File: src/rtl/stack_bus_pkg.sv
// Shared definitions for the stack bus master.
// Holds the controller/stack addresses, the increment/decrement command bytes,
// the command op codes, the FSM state encodings and small address helpers.
package stack_bus_pkg;

  localparam logic [15:0] SP0_ADDR    = 16'hFC00;
  localparam logic [15:0] SP1_ADDR    = 16'hFC01;
  localparam logic [15:0] INCDEC_ADDR = 16'hFC02;
  localparam logic [15:0] ENA_ADDR    = 16'hFC03;
  localparam logic [15:0] STACK0_BASE = 16'hC000;
  localparam logic [15:0] STACK1_BASE = 16'hC800;

  // Bytes written to the inc/dec register: each one clears exactly one bit.
  localparam logic [7:0] INC0_BYTE = 8'hFE;
  localparam logic [7:0] INC1_BYTE = 8'hFD;
  localparam logic [7:0] DEC0_BYTE = 8'hFB;
  localparam logic [7:0] DEC1_BYTE = 8'hF7;

  localparam logic [2:0] OP_PUSH   = 3'd0;
  localparam logic [2:0] OP_POP    = 3'd1;
  localparam logic [2:0] OP_SET_SP = 3'd2;
  localparam logic [2:0] OP_GET_SP = 3'd3;
  localparam logic [2:0] OP_ENABLE = 3'd4;

  // Command sequencer states (top level).
  typedef enum logic [2:0] {
    ST_IDLE, ST_LAUNCH, ST_BUS1, ST_BUS2, ST_FINISH
  } state_t;

  // Phases of a single bus cycle (bus_cycle_gen).
  typedef enum logic [1:0] {
    PH_IDLE, PH_SETUP, PH_STROBE, PH_HOLD
  } phase_t;

  function automatic logic [15:0] stack_base(input logic sel);
    return sel ? STACK1_BASE : STACK0_BASE;
  endfunction

  function automatic logic [15:0] sp_addr(input logic sel);
    return sel ? SP1_ADDR : SP0_ADDR;
  endfunction

endpackage

File: src/rtl/stack_bus_master_cycle.sv
// Single external bus cycle generator: SETUP, STROBE, HOLD.
// Ports:
//   clk, rst        clock, synchronous active-high reset
//   i_start         begin a cycle (taken when idle or in the final HOLD clock)
//   i_is_write      1 = write (n_we strobe, d_oe driven), 0 = read (n_oe strobe)
//   i_addr, i_data  address / write data latched at start
//   i_d_in          bus read data, captured on the last STROBE clock
//   o_a, o_d_out, o_d_oe, o_n_we, o_n_oe   registered bus outputs
//   o_busy          a cycle is in progress
//   o_last          high during the final HOLD clock (one-clock pulse)
//   o_rdata         last captured read data
module bus_cycle_gen
  import stack_bus_pkg::*;
#(
  parameter int SETUP_CYCLES  = 1,
  parameter int STROBE_CYCLES = 2,
  parameter int HOLD_CYCLES   = 1
) (
  input  logic        clk,
  input  logic        rst,
  input  logic        i_start,
  input  logic        i_is_write,
  input  logic [15:0] i_addr,
  input  logic [7:0]  i_data,
  input  logic [7:0]  i_d_in,
  output logic [15:0] o_a,
  output logic [7:0]  o_d_out,
  output logic        o_d_oe,
  output logic        o_n_we,
  output logic        o_n_oe,
  output logic        o_busy,
  output logic        o_last,
  output logic [7:0]  o_rdata
);

  localparam logic [7:0] L_SETUP  = 8'(SETUP_CYCLES - 1);
  localparam logic [7:0] L_STROBE = 8'(STROBE_CYCLES - 1);
  localparam logic [7:0] L_HOLD   = 8'(HOLD_CYCLES - 1);

  phase_t     r_phase, w_phase_nxt;
  logic [7:0] r_cnt, w_cnt_nxt;
  logic       r_wr;
  logic       w_last, w_accept;

  assign w_last   = (r_phase == PH_HOLD) && (r_cnt == L_HOLD);
  // Accepting in the last HOLD clock gives back-to-back cycles with no gap.
  assign w_accept = i_start && ((r_phase == PH_IDLE) || w_last);

  always_comb begin
    w_phase_nxt = r_phase;
    w_cnt_nxt   = r_cnt + 8'd1;
    case (r_phase)
      PH_IDLE:   w_cnt_nxt = '0;
      PH_SETUP:  if (r_cnt == L_SETUP)  begin w_phase_nxt = PH_STROBE; w_cnt_nxt = '0; end
      PH_STROBE: if (r_cnt == L_STROBE) begin w_phase_nxt = PH_HOLD;   w_cnt_nxt = '0; end
      PH_HOLD:   if (w_last)            begin w_phase_nxt = PH_IDLE;   w_cnt_nxt = '0; end
      default:   w_phase_nxt = PH_IDLE;
    endcase
    if (w_accept) begin
      w_phase_nxt = PH_SETUP;
      w_cnt_nxt   = '0;
    end
  end

  always_ff @(posedge clk) begin
    if (rst) begin
      r_phase <= PH_IDLE;
      r_cnt   <= '0;
      r_wr    <= 1'b0;
      o_a     <= '0;
      o_d_out <= '0;
      o_d_oe  <= 1'b0;
      o_n_we  <= 1'b1;
      o_n_oe  <= 1'b1;
      o_rdata <= '0;
    end else begin
      r_phase <= w_phase_nxt;
      r_cnt   <= w_cnt_nxt;
      if (w_accept) begin
        o_a     <= i_addr;
        o_d_out <= i_data;
        o_d_oe  <= i_is_write;
        r_wr    <= i_is_write;
      end else if (w_last) begin
        o_d_oe  <= 1'b0;
      end
      // r_wr is stable whenever STROBE is next, so the strobes stay exclusive.
      o_n_we <= !((w_phase_nxt == PH_STROBE) && r_wr);
      o_n_oe <= !((w_phase_nxt == PH_STROBE) && !r_wr);
      if ((r_phase == PH_STROBE) && (r_cnt == L_STROBE) && !r_wr)
        o_rdata <= i_d_in;
    end
  end

  assign o_busy = (r_phase != PH_IDLE);
  assign o_last = w_last;

endmodule

File: src/rtl/stack_bus_master.sv
// CPU-side initiator for the memory-mapped stack controller and stack bank.
// Decodes PUSH/POP/SET_SP/GET_SP/ENABLE into one or two bus cycles.
// Ports:
//   clk, rst                 clock, synchronous active-high reset
//   req, op, sel, wdata      command request (taken while ready=1)
//   ready, done, err, rdata  handshake and result
//   a, d_out, d_oe, d_in     bus address / data
//   n_we, n_oe               active-low write / read strobes
module stack_bus_master
  import stack_bus_pkg::*;
#(
  parameter int SETUP_CYCLES  = 1,
  parameter int STROBE_CYCLES = 2,
  parameter int HOLD_CYCLES   = 1
) (
  input  logic        clk,
  input  logic        rst,
  input  logic        req,
  input  logic [2:0]  op,
  input  logic        sel,
  input  logic [7:0]  wdata,
  output logic        ready,
  output logic        done,
  output logic        err,
  output logic [7:0]  rdata,
  output logic [15:0] a,
  output logic [7:0]  d_out,
  output logic        d_oe,
  input  logic [7:0]  d_in,
  output logic        n_we,
  output logic        n_oe
);

  state_t      r_state, w_state_nxt;
  logic [2:0]  r_op;
  logic        r_sel;
  logic [7:0]  r_wdata;
  logic [7:0]  r_rdata;
  logic        w_start, w_last, w_busy;
  logic        w_two, w_illegal, w_reads, w_is_write;
  logic [15:0] w_addr;
  logic [7:0]  w_data, w_cap;

  // Bus cycle description: LAUNCH issues the first cycle, BUS1 the second.
  always_comb begin
    w_two      = (r_op == OP_PUSH) || (r_op == OP_POP);
    w_illegal  = (r_op > OP_ENABLE);
    w_reads    = (r_op == OP_POP) || (r_op == OP_GET_SP);
    w_addr     = '0;
    w_data     = '0;
    w_is_write = 1'b1;
    if (r_state == ST_LAUNCH) begin
      case (r_op)
        OP_PUSH:   begin w_addr = stack_base(r_sel); w_data = r_wdata; end
        OP_POP:    begin w_addr = INCDEC_ADDR; w_data = r_sel ? DEC1_BYTE : DEC0_BYTE; end
        OP_SET_SP: begin w_addr = sp_addr(r_sel); w_data = r_wdata; end
        OP_GET_SP: begin w_addr = sp_addr(r_sel); w_is_write = 1'b0; end
        OP_ENABLE: begin w_addr = ENA_ADDR; w_data = {7'b0, r_wdata[0]}; end
        default:   ;
      endcase
    end else if (r_op == OP_PUSH) begin
      w_addr = INCDEC_ADDR;
      w_data = r_sel ? INC1_BYTE : INC0_BYTE;
    end else begin
      w_addr     = stack_base(r_sel);
      w_is_write = 1'b0;
    end
  end

  always_comb begin
    w_state_nxt = r_state;
    w_start     = 1'b0;
    case (r_state)
      ST_IDLE:   if (req) w_state_nxt = ST_LAUNCH;
      ST_LAUNCH: begin
        if (w_illegal) begin
          w_state_nxt = ST_FINISH;
        end else if (!w_busy) begin
          w_start     = 1'b1;
          w_state_nxt = ST_BUS1;
        end
      end
      ST_BUS1: begin
        if (w_last) begin
          if (w_two) begin
            w_start     = 1'b1;
            w_state_nxt = ST_BUS2;
          end else begin
            w_state_nxt = ST_FINISH;
          end
        end
      end
      ST_BUS2:   if (w_last) w_state_nxt = ST_FINISH;
      ST_FINISH: w_state_nxt = ST_IDLE;
      default:   w_state_nxt = ST_IDLE;
    endcase
  end

  always_ff @(posedge clk) begin
    if (rst) begin
      r_state <= ST_IDLE;
      r_rdata <= '0;
    end else begin
      r_state <= w_state_nxt;
      if (w_last && (w_state_nxt == ST_FINISH) && w_reads)
        r_rdata <= w_cap;
    end
  end

  // Command fields are data: latched at acceptance, no reset needed.
  always_ff @(posedge clk) begin
    if ((r_state == ST_IDLE) && req) begin
      r_op    <= op;
      r_sel   <= sel;
      r_wdata <= wdata;
    end
  end

  bus_cycle_gen #(
    .SETUP_CYCLES (SETUP_CYCLES),
    .STROBE_CYCLES(STROBE_CYCLES),
    .HOLD_CYCLES  (HOLD_CYCLES)
  ) u_cycle (
    .clk       (clk),
    .rst       (rst),
    .i_start   (w_start),
    .i_is_write(w_is_write),
    .i_addr    (w_addr),
    .i_data    (w_data),
    .i_d_in    (d_in),
    .o_a       (a),
    .o_d_out   (d_out),
    .o_d_oe    (d_oe),
    .o_n_we    (n_we),
    .o_n_oe    (n_oe),
    .o_busy    (w_busy),
    .o_last    (w_last),
    .o_rdata   (w_cap)
  );

  assign ready = (r_state == ST_IDLE);
  assign done  = (r_state == ST_FINISH);
  assign err   = (r_state == ST_FINISH) && w_illegal;
  assign rdata = r_rdata;

endmodule

File: config.mk
export PLATFORM = asap7
export DESIGN_NAME = stack_bus_master
export DESIGN_NICKNAME = d
export VERILOG_FILES = /design/src/rtl/stack_bus_pkg.sv /design/src/rtl/stack_bus_master_cycle.sv /design/src/rtl/stack_bus_master.sv
export SDC_FILE = /design/constraint.sdc
export NUM_CORES = 1
export LEC_CHECK = 0
export BUFFER_PORTS_ARGS = -buffer_cell BUFx2_ASAP7_75t_R
export CORE_ASPECT_RATIO = 2
export CORE_UTILIZATION = 49
export CORNER = TC
export DETAILED_ROUTE_END_ITERATION = 6
export PLACE_DENSITY = 0.76
export SYNTH_ARGS = -nofsm -noshare
export SYNTH_HDL_FRONTEND = slang
export SYNTH_SLANG_ARGS = --single-unit
File: constraint.sdc
# times in ps, capacitances in fF
create_clock -name clk -period 250 [get_ports clk]
set_input_delay 25 -clock clk [delete_from_list [all_inputs] [get_ports clk]]
set_output_delay 25 -clock clk [all_outputs]
set_load 0.5 [all_outputs]
After elaboration in Yosys (flattened, before gate mapping)
Cells that the tools add are included.
Storage, ports and cells
  output and inout bits: 38
  word-level logic and storage cells: 91
  bits in registers: 69
  input bits: 23
Operators by class
  mux-type cells: 36
  reduce and logical (&&, ||, !) cells: 25
  equal/unequal tests: 14
  $add $sub $neg: 1
  order comparisons: 1
Operators with widths (number)
  16-bit case mux with 4 select lines: 1
  8-bit two-way mux: 5
  8-bit case mux with 4 select lines: 1
  8-bit case mux with 3 select lines: 1
  3-bit two-way mux: 6
  16-bit two-way mux: 1
  14-bit two-way mux: 1
  3-bit by 2-bit == test with 1-bit output (second input constant): 4
  12-bit two-way mux: 1
  3-bit case mux with 4 select lines: 1
  1-bit logical AND: 10
  1-bit two-way mux: 10
  2-bit two-way mux: 5
  3-bit == test (second input constant): 3
  8-bit by 1-bit adder with 8-bit output (second input constant): 1
  8-bit by 1-bit == test with 1-bit output (second input constant): 1
  8-bit logical NOT: 1
  2-bit == test (second input constant): 3
  3-bit by 1-bit == test with 1-bit output (second input constant): 2
  3-bit logical NOT: 2
  2-bit case mux with 3 select lines: 1
  2-bit OR reduction: 3
  4-bit two-way mux: 1
  2-bit nonzero test: 2
  6 further kinds: 10

Depth between registers and ports, before layout
Gate-level depths: netlist of the first run.
  word-level depth: 10
  gate-level depth with buffers: 7
  mapped depth without buffers: 5

Hierarchy
From an unflattened synthesis of the first run, not the netlist that was laid out.
Unflattened totals
  cells, all modules: 514
  area total of the unflattened synthesis: 59.691 µm²
Modules (own cells, without submodules)
  bus_cycle_gen: area each 40.051 µm², cells an instance 350, times used 1, sequential area each 13.414 µm²
  stack_bus_master: area each 19.639 µm², cells an instance 164, times used 1, sequential area each 6.707 µm²

Least setup slack after synthesis of the first run
OpenSTA, ideal clock, no wires.
  path kind: register to register
  from: register u_cycle.r_cnt[1]
  to: register u_cycle.o_rdata[5]
  data required time: 229.9 ps
  data arrival time: 263.5 ps
  setup slack: -33.6 ps
  period minus slack after synthesis: 283.6 ps
  cell stages (with the launch flop): 8
  buffers on the path: 2
  library setup time: 20.1 ps
  path through: DFFHQNx1 AND3x1 NAND2x1 OR5x1 BUFx3 BUFx6f NAND2x1 OA211x2
On the way
  word-level cells in the longest chain between the ends: 3
RTL lines
  from (decl): line stack_bus_master_cycle.sv:41  | logic [7:0] r_cnt, w_cnt_nxt;
  from (signal assigned): line stack_bus_master_cycle.sv:78  | r_cnt <= w_cnt_nxt;
  8-bit by 1-bit == test with 1-bit output: line stack_bus_master_cycle.sv:90  | if ((r_phase == PH_STROBE) && (r_cnt == L_STROBE) && !r_wr)
  1-bit logical AND (2 in a row): line stack_bus_master_cycle.sv:90
  to (signal assigned): line stack_bus_master_cycle.sv:91  | o_rdata <= i_d_in;
  to (decl): line stack_bus_master_cycle.sv:33  | output logic [7:0] o_rdata
No other way between the ends.
A chain may end at the register's enable or synchronous reset.

Final worst setup path of the first run
  from: register r_op[2]
  to: register u_cycle.o_a[13]
On the way
  word-level cells in the longest chain between the ends: 6
  elaborated cells on any way between the ends: 16
  classes of those cells: order compare (1); eq/ne (4); mux (7); reduce/logical (4)
RTL lines
  from (decl): line stack_bus_master.sv:35  | logic [2:0] r_op;
  from (signal assigned): line stack_bus_master.sv:113  | r_op <= op;
  3-bit by 1-bit == test with 1-bit output or 3-bit logical NOT (tied branches): line stack_bus_master.sv:46, stack_bus_master.sv:53, stack_bus_master.sv:61
  1-bit logical OR: line stack_bus_master.sv:46  | w_two = (r_op == OP_PUSH) || (r_op == OP_POP);
  1-bit two-way mux: line stack_bus_master.sv:85  | if (w_two) begin
  1-bit two-way mux: line stack_bus_master.sv:84  | if (w_last) begin
  1-bit case mux with 2 select lines: line stack_bus_master.sv:73  | case (r_state)
  1-bit logical AND: line stack_bus_master_cycle.sv:47  | assign w_accept = i_start && ((r_phase == PH_IDLE) || w_last);
  to (signal assigned): line stack_bus_master_cycle.sv:80  | o_a <= i_addr;
  to (decl): line stack_bus_master_cycle.sv:26  | output logic [15:0] o_a,
Several ways; a longest one is shown, not always the timed one.

==> results of run 1 <==
## power groups by stage
| stage | Sequential [mW] | Clock (mW) | Combinational [mW] |
|---|---|---|---|
| detailed placement | 0.349 | 0 | 0.219 |
| global placement | 0.349 | 0 | 0.217 |
| CTS | 0.338 | 0.188 | 0.236 |
| floorplan | 0.347 | 0 | 0.167 |
| finish | 0.338 | 0.186 | 0.238 |
| global route | 0.339 | 0.197 | 0.249 |
## metal layers
| metal | routed length [um] | part of all wire (%) |
|---|---|---|
| M7 | 0 | 0 |
| M6 | 0 | 0 |
| M5 | 47 | 5.5 |
| M4 | 58 | 6.7 |
| M3 | 497 | 58 |
| M2 | 258 | 30 |
## cells in the mapped netlist (2+ instances only)
master	count
NOR2x1	9
INVx1	43
OR3x1	9
XNOR2x2	2
OR5x1	2
AOI21x1	6
XOR2x2	2
OR4x1	5
NAND2x1	34
BUFx3	3
OA21x2	10
OA31x2	2
BUFx6f	4
AND3x1	24
AND2x2	17
AND4x1	4
OA211x2	30
BUFx2	20
AND5x1	2
AO22x1	2
DFFHQNx1	58
OAI21x1	2
AO21x1	21
OR2x2	2
## final timing paths
kind / to / slack [ps] / cells after the start
worst min register to register: r_wdata[2] / 66 / 2
worst max register to register: u_cycle.o_a[13] / -16 / 5
worst max-delay path: u_cycle.o_a[13] / -16 / 5
worst min-delay path: u_cycle.r_wr / 8 / 3
## layout by cell type (no fill, tap or decap), drive strengths merged, types with 6 or more instances in the layout
cell type	Yosys	final
NAND2	34	34
AND3	24	24
BUF	29	141
DFFHQN	58	58
INV	43	45
OR3	9	9
AO21	21	21
AND2	17	17
TIELO	1	8
OA211	30	30
OA21	10	10
NOR2	9	9
AOI21	6	6
## worst max-delay path, delay by kind of cell (launching register included)
family          cells  cell delay, ps
compound gates      3              99
simple gates        2              92
flops               1              69
## through the flow
step | setup WS [ps] | cells | hold WS (ps)
after floorplan | -26.3 | 330 | 33.2
after global placement | -9.87 | 490 | 49.9
after detailed placement | -15.4 | 490 | 50.1
after CTS | -11.1 | 533 | 0.130
after global routing | -18.1 | 538 | 5.65
final | -15.5 | 538 | 8.00
## sequential cells by signal, summed over array words and instances, names as in the netlist, 2 cells and up
| signal | count |
|---|---|
| r_wdata | 8 |
| rdata | 8 |
| u_cycle.o_d_out | 8 |
| u_cycle.o_rdata | 8 |
| u_cycle.r_cnt | 8 |
| u_cycle.o_a | 5 |
| r_op | 3 |
| r_state | 3 |
| u_cycle.r_phase | 2 |
## logic make-up after synthesis
family / Yosys count
AOI/OAI and AO/OA: 77
DFF: 58
and+or+nand+nor: 111
xor gates and xnor gates: 4
buffers and inverters: 72
other: 1
## layout make-up
class	instances	area [sq um]	share of cell area (%)
sequential	58	16.9	31.2
tie	8	0.350	0.645
tap	94	2.74	5.05
multi-input combinational	192	20.4	37.5
inverter	43	1.88	3.46
clock buffer	12	1.27	2.34
clock inverter	2	0.146	0.269
timing repair buffer	129	10.6	19.6
## repair_timing
action                                 4_1_cts  5_1_grt
hold buffers                                21        3
setup buffers                                6        3
setup endpoints to repair                   42       42
gates cloned                                 2        0
resized for setup                            5        4
endpoints found under the hold margin       26        3
pin swaps                                   29       28
==> metrics.log, run 1 <==
INFO  metric cpPeakStageDelay = 69 ps
INFO  metric p_int = 0.537 mW
INFO  metric yosys.area.top_type = DFFHQNx1
INFO  metric r2r_start = r_op[2]
INFO  metric fmax = 3770 MHz
INFO  metric yosys_warnings = 1
INFO  metric worst_pin_slew = 65.7 ps
INFO  metric grt.overflow.total = 0
INFO  metric post-layout-total-power = 0.762 mW
INFO  metric first_iter_violations = 53
INFO  metric detail_route.vias_per_cell = 5.84
INFO  metric synth-xor-area-share = 1.56%
INFO  metric grt_first_pass_wirelength = 1380 um
INFO  metric grt_use_m4 = 3.18%
INFO  metric clock_tree.root_cell = BUFx4
INFO  metric finalNetCount = 464
INFO  metric cts.htree.levels = 3
INFO  metric hold_start = rst
INFO  metric synthesis.instances = 323
INFO  metric groute.usage.overall = 8.82%
INFO  metric cts_sinks = 58
INFO  metric period_minus_slack = 266 ps
INFO  metric cp-start-kind = flip-flop
INFO  metric power_frac_clock = 24.4%
INFO  metric worstPathArrival = 321 ps
INFO  metric m2_usage = 14.2%
INFO  metric largest_family_of_logic_cells_by_synthesized_area = simple AND/OR/NAND/NOR gates
INFO  metric post-route-worst-setup-slack = -15.5 ps
INFO  metric antennaDiodeCount = 0
INFO  metric drt_first_pass_iters = 3
INFO  metric grt_setup_unrepaired = true
INFO  metric grt_use_m3 = 20.5%
INFO  metric post_drt_wl_per_cell = 1.60 um
INFO  metric cts_inserted_buffers = 9
INFO  metric worst_path_maximum_fanout = 5
INFO  metric io_pins = 61
INFO  metric finalCritPeriodShare = 106%
INFO  metric run_status = complete, but fails checks
INFO  metric combinational_fraction_of_design_power = 31.2%
INFO  metric critical_path_start_end_classification = reg2reg
INFO  metric max-slew-margin-rel = 79.5%
INFO  metric synth_seq_area_share = 41.1%
INFO  metric layout-drive-gt1-share = 49.8%
INFO  metric worstPathCellList = AOI21x1 > OR5x1 > OA31x2 > OR4x1 > OA211x2
INFO  metric final_core_util = 66.6%
INFO  metric slew_viols_final = 0
INFO  metric ctsLongestPathBuffers = 2
INFO  metric placement_rows = 47
INFO  metric critical_path.slowest_cell = DFFHQNx1
INFO  metric worstPathRequired = 305 ps
INFO  metric grt_busiest_layer = M3
INFO  metric vdd.ir_drop.worst = 2850 uV
INFO  metric failing_checks = negative setup slack
INFO  metric synth_compound_area_share = 21.0%
INFO  metric netlist_top_cells_area = DFFHQNx1, OA211x2, NAND2x1
INFO  metric initial_utilization = 50.4%
INFO  metric syn_to_final_growth = 32.0%
INFO  metric finalWeightedCongestion = 0.529
INFO  metric cts_tree = built
INFO  metric setup_viol = 41
INFO  metric cellLeakagePower = 54.4 nW
INFO  metric syn_area_per_cell = 0.127 sq um
INFO  metric finalHoldViolCount = 0
INFO  metric grt_pass1_vias = 3145
INFO  metric ys_dominant_reg_cell = DFFHQNx1
INFO  metric fin_skew = 4.15 ps
INFO  metric floorplan.core_area = 81.5 sq um
INFO  metric synth_area = 41.1 sq um
INFO  metric synth_largest_type_area_fraction = 41.1%
INFO  metric drc_errors = 0
INFO  metric synth.ff_latch_count = 58
INFO  metric cp-end-kind = flip-flop
INFO  metric ys_async_sr_fraction = 0%
INFO  metric clkSlewWorstSetupHoldPaths = 19 ps
INFO  metric dp.final_hpwl = 635 um
INFO  metric dr_total_vias = 3143
INFO  metric layout.filler_cells = 456
INFO  metric drtAntennaViolNets = 0
INFO  metric die-height = 15.0 um
INFO  metric fp.dieW = 8.48 um
INFO  metric worst_hold_path_type = in2reg
INFO  metric p_sw = 0.224 mW
INFO  metric post_synth_and_or_nand_nor_area_fraction = 25.0%
INFO  metric max_cap_viol_count = 0
INFO  metric detailed_place.area = 49.6 sq um
INFO  metric yosys.area_share.adder = 0%
INFO  metric largest_net_degree_at_the_start_of_global_routing = 31
INFO  metric final_design_area_no_fill = 54.3 sq um
INFO  metric crit_start = r_op[2]
INFO  metric floorplan.die_area = 127 sq um
INFO  metric timing.setup.tns = -319 ps
INFO  metric seq_power_share = 44.4%
INFO  metric clk-insertion-delay-late = 61 ps
INFO  metric p_per_area = 14000 mW/mm^2
INFO  metric numPortBuffers = 52
INFO  metric wirelength = 862 um
INFO  metric net_switching_share_of_the_total_power = 29.4%
INFO  metric synthDistinctLibCells = 34
(Power assumes the default switching activity.)
==> run 2: changes to the inputs <==
--- a/config.mk
+++ b/config.mk
@@ -11,6 +11,7 @@
 export CORNER = TC
 export DETAILED_ROUTE_END_ITERATION = 6
 export PLACE_DENSITY = 0.76
+export REMOVE_ABC_BUFFERS = 1
 export SYNTH_ARGS = -nofsm -noshare
 export SYNTH_HDL_FRONTEND = slang
 export SYNTH_SLANG_ARGS = --single-unit
==> run 2 against run 1 <==
  * The run still ends with negative setup slack unresolved
  * Design area is 1.5% higher
  * Largest cell class unchanged
  * Core utilization is 1.0 points higher
  * Critical path type unchanged
  * Critical endpoint is now rdata[6]
  * Clock skew is 0.32 ps lower
==> metrics.log, run 2 (synthesis results as in run 1) <==
INFO  metric run_status = complete, but fails checks
INFO  metric failing_checks = negative setup slack
INFO  metric antennaDiodeCount = 0
INFO  metric most_common_cell_after_layout_fill_and_taps_aside = BUFx2
INFO  metric cts_inserted_buffers = 9
INFO  metric cp-end-kind = flip-flop
INFO  metric layout-drive-gt1-share = 51.3%
INFO  metric cts.htree.levels = 3
INFO  metric cpLargestDelayFamily = simple AND/OR/NAND/NOR gates
INFO  metric worstPathArrival = 320 ps
INFO  metric worstPathCellList = AND4x2 > AND5x2 > AND4x1 > BUFx6f > NAND2x1 > OA211x2
INFO  metric floorplan.die_area = 127 sq um
INFO  metric slew_viols_final = 0
INFO  metric timing.setup.tns = -283 ps
INFO  metric p_sw = 0.230 mW
INFO  metric clkSlewWorstSetupHoldPaths = 22 ps
INFO  metric max-slew-margin-rel = 80.3%
INFO  metric ctsLongestPathBuffers = 2
INFO  metric dp.cells = 488
INFO  metric drc_errors = 0
INFO  metric layout.filler_cells = 407
INFO  metric detail_route.wirelength.m2 = 260 um
INFO  metric wirelength = 819 um
INFO  metric die-height = 15.0 um
INFO  metric final_cell_mix = BUFx2, DFFHQNx1, BUFx3
INFO  metric worst_path_maximum_fanout = 8
INFO  metric clk-insertion-delay-late = 61 ps
INFO  metric fin_cells = 542
INFO  metric p_int = 0.593 mW
INFO  metric detail_route.vias_per_cell = 5.77
INFO  metric setup_viol = 33
INFO  metric grt_first_pass_wirelength = 1320 um
INFO  metric p_per_area = 14900 mW/mm^2
INFO  metric vdd.ir_drop.worst = 5590 uV
INFO  metric cellLeakagePower = 56.5 nW
INFO  metric drtAntennaViolNets = 0
INFO  metric final_core_util = 67.6%
INFO  metric detailed_place.area = 49.1 sq um
INFO  metric io_pins = 61
INFO  metric largest_net_degree_at_the_start_of_global_routing = 31
INFO  metric route.top_layer_used = M5
INFO  metric finalHoldViolCount = 0
INFO  metric fmax = 3790 MHz
INFO  metric m3_wirelength = 456 um
INFO  metric cp-start-kind = flip-flop
INFO  metric grt.overflow.total = 0
INFO  metric initial_utilization = 50.4%
INFO  metric critical_path.slowest_cell = DFFHQNx1
INFO  metric groute.usage.overall = 8.26%
INFO  metric fin_skew = 3.83 ps
INFO  metric critical_path_cell_count = 6
INFO  metric critical_path_start_end_classification = reg2reg
INFO  metric first_iter_violations = 52
INFO  metric finalNetCount = 466
INFO  metric finalHoldWorstSlack = 4.88 ps
INFO  metric final_design_area_no_fill = 55.1 sq um
INFO  metric finalWeightedCongestion = 0.504
INFO  metric post-route-worst-setup-slack = -14.1 ps
INFO  metric cts_sinks = 58
INFO  metric grt_pass1_vias = 3018
INFO  metric worst_pin_slew = 63.1 ps
INFO  metric timing.reg2reg.worst_path_depth = 6
INFO  metric net_switching_share_of_the_total_power = 27.9%
INFO  metric placement_rows = 47
INFO  metric seq_power_share = 41.1%
INFO  metric drt_first_pass_iters = 4
INFO  metric worstPathRequired = 306 ps
INFO  metric floorplan.core_area = 81.5 sq um
INFO  metric post_drt_wl_per_cell = 1.51 um
INFO  metric combinational_fraction_of_design_power = 28.9%
INFO  metric min_path_cells = 3
INFO  metric max_cap_viol_count = 0
INFO  metric dp.final_hpwl = 598 um
INFO  metric power_frac_clock = 30.1%
INFO  metric post-place-ws = -18.1 ps
INFO  metric grt_setup_unrepaired = true
INFO  metric period_minus_slack = 264 ps
INFO  metric fp.dieW = 8.48 um
INFO  metric numPortBuffers = 52
INFO  metric path_buf_inv = 1
INFO  metric cpPeakStageDelay = 58 ps
INFO  metric worst_hold_path_type = in2reg
INFO  metric clock_tree.root_cell = BUFx4
INFO  metric m4_length = 63 um
INFO  metric post-layout-total-power = 0.823 mW
INFO  metric syn_to_final_growth = 34.0%
INFO  metric dr_total_vias = 3130
INFO  metric finalCritPeriodShare = 106%
INFO  metric cts_tree = built
==> run 2: cell count changes in the layout (fill, tap and decap cells not counted), sizes merged <==
cell	change
BUF	+4
==> run 2: path summary, 6_finish.rpt <==
| path | endpoint | start | slack (ps) |
|---|---|---|---|
| hold / removal | u_cycle.o_a[0] | rst | 5 |
| setup reg to reg | rdata[6] | u_cycle.r_cnt[3] | -14 |
| hold reg to reg | r_wdata[3] | r_wdata[3] | 65 |
| setup / recovery | rdata[6] | u_cycle.r_cnt[3] | -14 |
==> run 2: power by group through the flow <==
stage	clock network, mW	registers (mW)	logic [mW]
floorplan	0	0.356	0.136
global placement	0	0.349	0.214
detailed placement	0	0.349	0.216
CTS	0.249	0.338	0.234
global route	0.259	0.339	0.249
finish	0.247	0.338	0.237
==> run 2: final cells by class <==
cell class / instances / area, sq um / area share (%)
Multi-Input combinational cell: 192 / 20.2 / 36.6
Sequential cell: 58 / 16.9 / 30.7
Timing Repair Buffer: 131 / 10.9 / 19.9
Tap cell: 94 / 2.74 / 4.97
Inverter: 43 / 1.92 / 3.49
Clock buffer: 14 / 1.91 / 3.47
Tie cell: 8 / 0.350 / 0.635
Clock inverter: 2 / 0.146 / 0.265
==> run 2: what timing repair did <==
item                                    4_1_cts  5_1_grt
pin swaps                                    16       33
resized for setup                            12       11
endpoints found under the setup margin       37       41
hold buffers                                 23        1
hold endpoints to repair                     26        1
cloned                                        3        0
setup buffers                                 3        9
==> run 2: worst reg2reg max path, stage by stage (launching register included) <==
cell and delay [ps]:
DFFHQNx1 58, AND4x2 47, AND5x2 39, AND4x1 38, BUFx6f 28, NAND2x1 12, OA211x2 38
==> run 2: layer usage <==
| layer | GRT usage (%) | vias to the layer above |
|---|---|---|
| M2 | 14.2 | 1645 |
| M3 | 18.8 | 132 |
| M4 | 2.88 | 34 |
| M1 | - | 1319 |
| M7 | 0 | - |
| M6 | 0 | 0 |
| M5 | 4.01 | 0 |
